File: src/rtl/pwm_level_decoder.sv
// -----------------------------------------------------------------------------
// pwm_level_decoder
//
// Purpose:
//   This is the receive-side decoder for the 3-phase LCD bias PWM waveform.
//   The waveform has a period of 3 clk. The number of high phases in one
//   period selects the 2-bit voltage code:
//     0 high phases -> 00
//     1 high phase  -> 01
//     2 high phases -> 10
//     3 high phases -> 11
//   A new code is accepted only after STABLE_FRAMES consecutive frames have
//   decoded to the same level. This filters out phase slips and frames caught
//   in the middle of a code change.
//
// Parameters:
//   STABLE_FRAMES : number of consecutive identical frame codes required
//                   before a code is accepted. Legal range is 1..15.
//
// Ports:
//   clk          in   1  system clock; all logic is on the rising edge.
//   rstn         in   1  reset, synchronous, active-low.
//   PWMIn        in   1  PWM bias waveform.
//   Voltage      out  2  accepted voltage code (registered).
//   VoltageValid out  1  high once a code has been accepted since reset.
//   VoltageChg   out  1  one-cycle pulse on every update of Voltage.
//
// Optional feature:
//   PWM_DEC_SYNC_EN - when this macro is defined, PWMIn passes through a
//   two-flop synchronizer before it is sampled. This adds two cycles of
//   input latency, and the first two samples after reset read 0.
// -----------------------------------------------------------------------------
module pwm_level_decoder #(
    parameter int unsigned STABLE_FRAMES = 2
) (
    input  logic       clk,
    input  logic       rstn,
    input  logic       PWMIn,
    output logic [1:0] Voltage,
    output logic       VoltageValid,
    output logic       VoltageChg
);

    localparam logic [3:0] C_STABLE = 4'(STABLE_FRAMES);

    typedef enum logic [1:0] {
        ST_ACQUIRE = 2'b00,
        ST_LOCKED  = 2'b01,
        ST_PENDING = 2'b10
    } state_t;

    logic       w_sample;
    logic [1:0] w_lvl;
    logic       w_eval;
    logic [3:0] w_run_next;
    logic       w_stable;
    logic [1:0] w_phase_next;

    logic [1:0] r_phase;
    logic [1:0] r_sh;
    logic [1:0] r_cand;
    logic [3:0] r_run;
    state_t     r_state;
    logic [1:0] r_voltage;
    logic       r_valid;
    logic       r_chg;

`ifdef PWM_DEC_SYNC_EN
    logic r_sync1;
    logic r_sync2;

    // Two-flop synchronizer for an asynchronous PWM input.
    always_ff @(posedge clk) begin
        if (!rstn) begin
            r_sync1 <= 1'b0;
            r_sync2 <= 1'b0;
        end else begin
            r_sync1 <= PWMIn;
            r_sync2 <= r_sync1;
        end
    end

    assign w_sample = r_sync2;
`else
    assign w_sample = PWMIn;
`endif

    // Popcount of the three samples in the current frame window.
    // The maximum popcount is 3, so the sum fits in two bits without overflow.
    assign w_lvl  = {1'b0, r_sh[1]} + {1'b0, r_sh[0]} + {1'b0, w_sample};
    assign w_eval = (r_phase == 2'd2);

    // Next run length if this cycle is an evaluation. The run length
    // saturates at the threshold, so it never exceeds STABLE_FRAMES.
    always_comb begin
        w_run_next = 4'd1;
        if ((w_lvl == r_cand) && (r_run != 4'd0)) begin
            if (r_run >= C_STABLE) begin
                w_run_next = C_STABLE;
            end else begin
                w_run_next = r_run + 4'd1;
            end
        end else begin
            w_run_next = 4'd1;
        end
    end

    assign w_stable = (w_run_next == C_STABLE);

    // Free-running frame phase 0,1,2. The unreachable value 3 recovers to 0.
    always_comb begin
        w_phase_next = 2'd0;
        case (r_phase)
            2'd0:    w_phase_next = 2'd1;
            2'd1:    w_phase_next = 2'd2;
            2'd2:    w_phase_next = 2'd0;
            default: w_phase_next = 2'd0;
        endcase
    end

    // Sampling, frame evaluation, run tracking and the acceptance FSM.
    always_ff @(posedge clk) begin
        if (!rstn) begin
            r_phase   <= 2'd0;
            r_sh      <= 2'b00;
            r_cand    <= 2'b00;
            r_run     <= 4'd0;
            r_state   <= ST_ACQUIRE;
            r_voltage <= 2'b00;
            r_valid   <= 1'b0;
            r_chg     <= 1'b0;
        end else begin
            r_sh    <= {r_sh[0], w_sample};
            r_phase <= w_phase_next;
            r_chg   <= 1'b0;
            if (w_eval) begin
                // When the level matches the candidate, the candidate is
                // unchanged. Otherwise the level becomes the new candidate.
                r_cand <= w_lvl;
                r_run  <= w_run_next;
                case (r_state)
                    ST_ACQUIRE: begin
                        if (w_stable) begin
                            r_voltage <= w_lvl;
                            r_valid   <= 1'b1;
                            r_chg     <= 1'b1;
                            r_state   <= ST_LOCKED;
                        end else begin
                            r_state   <= ST_ACQUIRE;
                        end
                    end
                    ST_LOCKED, ST_PENDING: begin
                        // In LOCKED the candidate always equals Voltage. A
                        // differing level therefore only reaches the
                        // threshold immediately when STABLE_FRAMES is 1,
                        // and that case must update without waiting.
                        if (w_lvl != r_voltage) begin
                            if (w_stable) begin
                                r_voltage <= w_lvl;
                                r_chg     <= 1'b1;
                                r_state   <= ST_LOCKED;
                            end else begin
                                r_state   <= ST_PENDING;
                            end
                        end else begin
                            // Level returned to the accepted code: the
                            // transient is rejected and no pulse is raised.
                            r_state <= ST_LOCKED;
                        end
                    end
                    default: begin
                        r_state <= ST_ACQUIRE;
                        r_valid <= 1'b0;
                    end
                endcase
            end else begin
                r_state <= r_state;
            end
        end
    end

    assign Voltage      = r_voltage;
    assign VoltageValid = r_valid;
    assign VoltageChg   = r_chg;

endmodule

File: config.mk
export PLATFORM = ihp-sg13g2
export DESIGN_NAME = pwm_level_decoder
export DESIGN_NICKNAME = d
export VERILOG_FILES = /design/src/rtl/pwm_level_decoder.sv
export SDC_FILE = /design/constraint.sdc
export NUM_CORES = 1
export LEC_CHECK = 0
export ABC_AREA = 0
export BUFFER_PORTS_ARGS = -buffer_cell sg13g2_buf_2
export CAP_MARGIN = 40
export CORE_MARGIN = 20
export CORE_UTILIZATION = 29
export DETAILED_ROUTE_END_ITERATION = 10
export PLACE_DENSITY = 0.51
export SYNTH_ARGS = -nofsm -noshare
export SYNTH_HDL_FRONTEND = slang
export SYNTH_SLANG_ARGS = --single-unit
File: constraint.sdc
create_clock -name clk -period 1.4 [get_ports clk]
set_input_delay 0.28 -clock clk [delete_from_list [all_inputs] [get_ports clk]]
set_output_delay 0.28 -clock clk [all_outputs]
set_load 0.02 [all_outputs]
# ---- Yosys cells after proc, flatten, opt, wreduce, memory -nomap -nowiden
# Cells that the tools add are included.
# W data, S select, Z words.
dict set report totals {
  register_bits 16
  out_inout_bits 4
  elab_cells 46
}
dict set report op_classes {
  n_addsub 3
  n_lt_le_gt_ge 1
  n_eq_ne 9
  mux 15
  bitwise_logic 1
  reduce_logical 9
}
# cell count
set ops {}
lappend ops {{$pmux W2 S2} 3}
lappend ops {{$mux W2} 4}
lappend ops {{$mux W4} 2}
lappend ops {{$reduce_and A3 Y1} 2}
lappend ops {{$add A4 B1 Y4 const B} 1}
lappend ops {{$eq A2 B1 Y1 const B} 2}
lappend ops {{$eq A2 B2 Y1 const B} 2}
lappend ops {{$eq A4 B2 Y1 const B} 1}
lappend ops {{$ge A4 B2 Y1 const B} 1}
lappend ops {{$logic_not A2 Y1} 2}
lappend ops {{$mux W1} 4}
lappend ops {{$ne A2 B2 Y1 const B} 2}
lappend ops {{$pmux W1 S2} 2}
lappend ops {{$reduce_bool A4 Y1} 1}
lappend ops {{$add A1 B1 Y2} 1}
lappend ops {{$add A2 B1 Y2} 1}
lappend ops {{$eq A2 B2 Y1} 1}
lappend ops {{$ne A2 B2 Y1} 1}
lappend ops {{$reduce_and A2 Y1} 1}
lappend ops {{$reduce_bool A2 Y1} 1}
lappend ops {{$reduce_or A2 Y1} 1}
lappend ops {{$logic_and A1 B1 Y1} 1}
lappend ops {{$not A1 Y1} 1}

# ---- Logic depth before layout (Yosys ltp)
# Gate-level depths: netlist of run 1.
dict set report logic_depth {
  depth_word 9
  mapped_depth 7
  depth_no_buf 6
}

# ---- Worst setup path before layout of run 1
# OpenSTA, ideal clock, no wires.
dict set report synth_timing {
  kind {flip-flop to flip-flop}
  startpoint {reg r_sh[1]}
  endpoint {reg r_valid, in the netlist VoltageValid}
  setup_time_ps 120
  arrival_ps 1278
  t_required_ps 1280
  setup_slack_ps 2
  path_stages_with_launch 8
  n_path_buf 1
  synth_period_minus_slack_ps 1398
  path_cell_list {dfrbpq_1 > buf_8 > xor2_1 > a221oi_1 > a221oi_1 > nor2b_2 > or2_1 > and4_1}
}
dict set report synth_via {
  elab_chain_cells 8
}
# element line
set synth_rtl {}
lappend synth_rtl {{start, declared} 60} ;# logic [1:0] r_sh;
lappend synth_rtl {{start signal, assigned} 133} ;# r_sh <= {r_sh[0], w_sample};
lappend synth_rtl {{$add A1 B1 Y2} 90} ;# assign w_lvl = {1'b0, r_sh[1]} + {1'b0, r_sh[0]} + {1'b0, w_sample};
lappend synth_rtl {{$add A2 B1 Y2} 90}
lappend synth_rtl {{$eq A2 B2 Y1} 97} ;# if ((w_lvl == r_cand) && (r_run != 4'd0)) begin
lappend synth_rtl {{$logic_and A1 B1 Y1} 97}
lappend synth_rtl {{$mux W4} 97}
lappend synth_rtl {{$eq A4 B2 Y1} 108} ;# assign w_stable = (w_run_next == C_STABLE);
lappend synth_rtl {{$ne A2 B2 Y1 (no source line)} --}
lappend synth_rtl {{$reduce_and A3 Y1 (no source line)} --}
lappend synth_rtl {{end signal, assigned} 130} ;# r_valid <= 1'b0;
lappend synth_rtl {{end signal, assigned} 145} ;# r_valid <= 1'b1;
lappend synth_rtl {{end signal, assigned} 173} ;# r_valid <= 1'b0;
lappend synth_rtl {{end, declared} 65} ;# logic r_valid;
# Every way passes these cells.
# A chain may end at the register's enable or synchronous reset.

# ---- Worst setup path after layout of run 1
dict set report layout_timing {
  startpoint {reg r_sh[1]}
  endpoint {reg r_voltage[0], in the netlist Voltage[0]}
}
dict set report layout_via {
  elab_chain_cells 9
}
# element line
set layout_rtl {}
lappend layout_rtl {{$add A1 B1 Y2 (*)} 90}
lappend layout_rtl {{$add A2 B1 Y2 (*)} 90}
lappend layout_rtl {{$eq A2 B2 Y1} 97}
lappend layout_rtl {{$logic_and A1 B1 Y1} 97}
lappend layout_rtl {{$mux W4} 97}
lappend layout_rtl {{$eq A4 B2 Y1} 108}
lappend layout_rtl {{$mux W2} {143, 158}}
lappend layout_rtl {{$mux W2} 157} ;# if (w_lvl != r_voltage) begin
lappend layout_rtl {{$pmux W2 S2} 141} ;# case (r_state)
lappend layout_rtl {{end signal, assigned} 144} ;# r_voltage <= w_lvl;
lappend layout_rtl {{end signal, assigned} 159} ;# r_voltage <= w_lvl;
lappend layout_rtl {{end, declared} 64} ;# logic [1:0] r_voltage;
# Every way passes the cells marked *; elsewhere a longest branch is shown, timed or not. The select of a mux whose other input is x is not followed.

==> results.ini, run 1 <==
[outcome]
status = complete, no violations

[global_routing]
antenna_found_initial = 0
overflow = 0
grt_pass1_wl_um = 4590
grt_max_degree = 9
grt_pass1_vias = 785
grt_usage_pct = 2.86

[clock_network]
clkTransAtPathRegs_ns = 0.05
clock_latency_ns = 0.17
cts_made_buffers = 3
cts_sinks = 14
cts-root-buf = buf_4
cts_buffer_depth = 2
cts_max_level = 1
cts_tree = done

[sta]
setup_slack_ns = 0.119
relSlewSlack_pct = 89.5
slew_viol_final = 0
drv_fanout = 0
fin_skew_ns = 0.00142
worst_pin_slew_ns = 0.262
hold_viol_final = 0
fin_crit_ns = 1.28
min_period_over_period_pct = 91.5
grt_setup_unrepaired = false
max_freq_mhz = 781
finalSetupTns_ns = 0
setup_viol = 0

[place]
gp_congestion = 0.469
dp_hpwl_um = 2250
io_buffers = 6
dp_slack_ns = 0.0371
place_area_um2 = 1850

[worst_setup_path]
cp_top_family = compound AO/OA/AOI/OAI gates
critPathMaxStageDelay_ns = 0.29
start_kind = flip-flop
slowest_stage = a221oi_1
cp-end-kind = flip-flop
path_cells = xor2_1, a221oi_1, a221oi_1, nand2_1, a22oi_1, a21oi_1
worst_path_most_repeated_cell = a221oi_1
crit_arrival_ns = 1.34
cp.required_ns = 1.45
cp_max_fo = 7
critPathBufInv = 0
path_class = reg -> reg

[synth]
yosysMostFrequentCell = dfrbpq_1
synth_ff_type = dfrbpq_1
synth_common_cells = dfrbpq_1, nor2_1, a21oi_1
yosys-top-cells-area = dfrbpq_1, a21oi_1, o21ai_1, nor2_1, a221oi_1
yosysSeqAreaShare_pct = 40.7
yosys.area.top_type = dfrbpq_1
synth_cells = 115
syn-cell-area_um2 = 1680
avgSynthCellArea_um2 = 14.6
synthXorXnorAreaFrac_pct = 4.31
yosys_warnings = 1
synth_top_area_share_pct = 40.7
synthMuxAreaShare_pct = 1.08
synth-simple-area-share_pct = 31.5
synth_comb_area_leader = simple AND/OR/NAND/NOR gates
synth_cell_types = 27
synth_compound_area_share_pct = 15.7
ys_seq_elements = 14

[cells_and_area]
fin_nets = 148
final_cell_area_um2 = 1900
syn_to_final_growth_pct = 12.6
drive_gt1_share_pct = 8.39
antenna_cells = 0

[worst_hold_path]
hold_path_class = reg -> reg

[floorplan]
dieArea_um2 = 13500
fp-row-count = 19
die_x_um = 116
core-area_um2 = 5450
tap_cells = 0
initial_core_util_pct = 30.9
die_y_um = 116
io_pins = 7

[drt]
antenna_left = 0
drc_errors = 0
drtPass1Iterations = 4
drt_iter0_markers = 44
viasPerCell = 5.87
wl_per_cell_um = 19.0
vias = 840
wl_um = 2710

[pwr]
p_per_area_nw_per_um2 = 413
ir_drop_uv = 1670
p_leak_nw = 227
p_total_mw = 0.783

[run]
cap_violations = 0

-- cell type report --
cell class,instances,area (µm²)
Tie cell,14,102
Fill cell,363,3550
Timing Repair Buffer,19,158
Clock buffer,3,43.5
Multi-Input combinational cell,89,885
Sequential cell,14,686
Inverter,4,21.8
-- per-stage QoR --
stage | hold WS [ns] | instances | utilization, %
floorplan | 0.251 | 128 | -
global placement | 0.270 | 140 | 34.0
detailed placement | 0.267 | 140 | 34.0
CTS | 0.282 | 143 | 34.8
global route | 0.292 | 143 | 34.8
finish | 0.281 | 143 | 34.8
-- worst paths after layout --
kind                    from          to  slack (ns)  depth (start not counted)
hold / removal    r_phase[0]  r_phase[0]        0.28                          1
setup reg to reg     r_sh[1]  Voltage[0]        0.12                          6
setup / recovery     r_sh[1]  Voltage[0]        0.12                          6
hold reg to reg   r_phase[0]  r_phase[0]        0.28                          1
-- timing repair --
action	in CTS	in global routing
gates resized for setup	0	1
hold buffers	0	0
setup buffers	0	0
setup endpoints to repair	0	1
-- kinds of logic (layout without fill, tap and decap cells) --
logic type | count (synthesis) | after routing
buffers and inverters | 11 | 26
xor gates and xnor gates | 5 | 5
AOI/OAI and AO/OA | 26 | 26
DFF | 14 | 14
other | 1 | 14
muxes | 1 | 1
and+or+nand+nor | 57 | 57
-- metal layers --
metal	wire [µm]	up-vias	share of wire (%)	GRT usage (%)
Metal2	1610	370	59	8.23
Metal3	1050	12	39	3.80
Metal1	-	458	-	-
Metal4	47	0	1.7	0
Metal5	0	-	0	0
-- power breakdown --
group,total [mW],switching [mW],internal [mW]
logic,0.0656,0.0398,0.0258
registers,0.559,0.00670,0.552
clock network,0.159,0.0794,0.0791
total,0.783,0.126,0.657
-- cell usage in the layout (no fill, tap or decap) --
cell,count
dfrbpq_1,14
or2_1,3
or3_1,1
xor2_1,4
nand2_1,8
a221oi_1,4
tiehi,14
xnor2_1,1
buf_4,4
nor2b_1,3
buf_1,11
nand4_1,2
and3_1,1
and4_1,4
nand3_1,6
a21o_1,1
nand2b_1,2
nor2b_2,1
o21ai_1,9
nor3_1,6
inv_1,4
a21oi_1,10
nor2_1,11
and2_1,6
mux2_1,1
nand3b_1,3
a22oi_1,2
buf_2,7
-- registers in the layout, summed over array words and instances, names as in the netlist --
register	flops
VoltageChg	1
r_cand	2
r_run	2
VoltageValid	1
r_sh	2
r_phase	2
Voltage	2
r_state	2
Note: power is estimated with default switching activity, not from simulation.
==> run 2, diff against run 1 <==
Settings changed: MAX_ROUTING_LAYER from default to Metal4.
==> run 2 against run 1 <==
- setup slack worse by 0.0012 ns
- global-route usage is 1.1 points higher
- clock skew hardly changed
- first-iteration DRC count stayed put
- clock power hardly changed
- critical path depth stayed put
- utilization stayed put
- final cell count stayed put
- critical endpoint unchanged
- largest power group unchanged
- highest routed layer unchanged
==> results.ini, run 2 (synthesized netlist as in run 1, its figures left out) <==
[sta]
max_freq_mhz = 780  ; about the same
grt_setup_unrepaired = false
hold_viol_final = 0  ; unchanged
relSlewSlack_pct = 89.5  ; about the same
fin_skew_ns = 0.00113  ; -0.000292 ns
fin_crit_ns = 1.28  ; +0.00117 ns
worst_pin_slew_ns = 0.262  ; +0.00000525 ns
drv_fanout = 0  ; unchanged
timing.hold.ws_ns = 0.281  ; -0.00000700 ns
min_period_over_period_pct = 91.6  ; about the same
slew_viol_final = 0  ; unchanged
setup_viol = 0  ; unchanged
finalSetupTns_ns = 0  ; unchanged

[drt]
wl_um = 2730  ; +0.59%
drtPass1Iterations = 4  ; unchanged
drc_errors = 0  ; unchanged
wl_metal2_um = 1630  ; +1.7%
drt_iter0_markers = 44  ; unchanged
wl_metal4_um = 21  ; -55%
vias = 838  ; -0.24%
viasPerCell = 5.86  ; -0.24%
wl_metal3_um = 1070  ; +1.6%
wl_per_cell_um = 19.1  ; +0.59%
antenna_left = 0  ; unchanged

[cells_and_area]
fin_nets = 148  ; unchanged
post-route-util_pct = 34.8  ; unchanged
drive_gt1_share_pct = 8.39  ; unchanged
most-common-layout-cells = dfrbpq_1, tiehi, nor2_1, buf_1, a21oi_1
syn_to_final_growth_pct = 12.6  ; unchanged
antenna_cells = 0  ; unchanged
fillCellCount = 363  ; unchanged

[clock_network]
cts_made_buffers = 3  ; unchanged
clkTransAtPathRegs_ns = 0.05  ; about the same
cts_hold_buf = 0  ; unchanged
cts_buffer_depth = 2  ; unchanged
cts_tree = done
cts_max_level = 1  ; unchanged
cts_sinks = 14  ; unchanged
cts-root-buf = buf_4
cts_setup_buffers = 0  ; unchanged
clock_latency_ns = 0.17  ; about the same

[pwr]
p_per_area_nw_per_um2 = 413  ; about the same
ir_drop_uv = 1670  ; about the same
p_leak_nw = 227  ; unchanged

[floorplan]
initial_core_util_pct = 30.9  ; unchanged
fp-row-count = 19  ; unchanged
io_pins = 7  ; unchanged
die_x_um = 116  ; unchanged
core-area_um2 = 5450  ; unchanged
dieArea_um2 = 13500  ; unchanged
die_y_um = 116  ; unchanged
tap_cells = 0  ; unchanged

[worst_setup_path]
cp-end-kind = flip-flop
cp_max_fo = 7  ; unchanged
cp.required_ns = 1.46  ; about the same
reg2regPathDepth = 6  ; unchanged
r2r_slack_ns = 0.12  ; about the same
crit_end = Voltage[0]
crit_arrival_ns = 1.34  ; about the same
start_kind = flip-flop
rr_endpoint = Voltage[0]
path_class = reg -> reg
regToRegStartpoint = r_sh[1]
crit_start = r_sh[1]

[worst_hold_path]
hold_path_class = reg -> reg
hold_start = r_phase[0]

[place]
dp_hpwl_um = 2250  ; unchanged
gp_congestion = 0.553  ; +18%
io_buffers = 6  ; unchanged

[global_routing]
grt_pass1_wl_um = 4590  ; unchanged
overflow = 0  ; unchanged
grt_max_degree = 9  ; unchanged
antenna_found_initial = 0  ; unchanged
grt_usage_pct = 3.98  ; +1.1 points
grt_pass1_vias = 789  ; +0.51%

[run]
cap_violations = 0  ; unchanged

[outcome]
status = complete, no violations

run 2: critical path: stages (launching register included):
cell	delay, ns
dfrbpq_1	0.26
xor2_1	0.16
a221oi_1	0.12
a221oi_1	0.29
nand2_1	0.15
a22oi_1	0.13
a21oi_1	0.07
run 2: worst min-delay path by stage:
stage,endpoint,slack (ns),depth (start not counted)
floorplan,r_phase[0],0.25,1
global placement,r_phase[0],0.27,1
detailed placement,r_phase[0],0.27,1
CTS,r_phase[0],0.28,1
global route,r_sh[0],0.29,2
finish,r_phase[0],0.28,1
run 2: power by group:
part           switching [mW]  total (mW)  internal, mW
Combinational          0.0398      0.0657        0.0258
Sequential            0.00674       0.559         0.552
Clock                  0.0797       0.159        0.0791
Total                   0.126       0.783         0.657
run 2: cell type report:
| class | count | area (µm²) | area share [%] |
|---|---|---|---|
| multi-input cells | 89 | 885 | 46.7 |
| inverters | 4 | 21.8 | 1.15 |
| tie cells | 14 | 102 | 5.36 |
| clock buffers | 3 | 43.5 | 2.30 |
| flip-flops and latches | 14 | 686 | 36.2 |
| repair buffers | 19 | 158 | 8.33 |
run 2: stage by stage:
stage	worst slack [ns]	total power, mW	cell area, µm²	cells
4_1_cts	0.0938	0.793	1890	143
3_3_place_gp	0.0699	0.632	1850	140
5_1_grt	0.0221	0.815	1900	143
6_report	0.118	0.783	1900	143
3_5_place_dp	0.0371	0.631	1850	140
2_1_floorplan	0.00236	0.615	1780	128
run 2: layer usage:
metal	track usage [%]	up-vias	part of all wire, %
Metal5	-	-	0
Metal4	0	0	0.77
Metal3	3.83	6	39
Metal2	8.16	375	60
Metal1	-	457	-
run 2: repair_timing:
item | 4_1_cts | 5_1_grt
gates resized for setup | 0 | 1
endpoints found under the hold margin | 0 | 0
setup endpoints to repair | 0 | 1
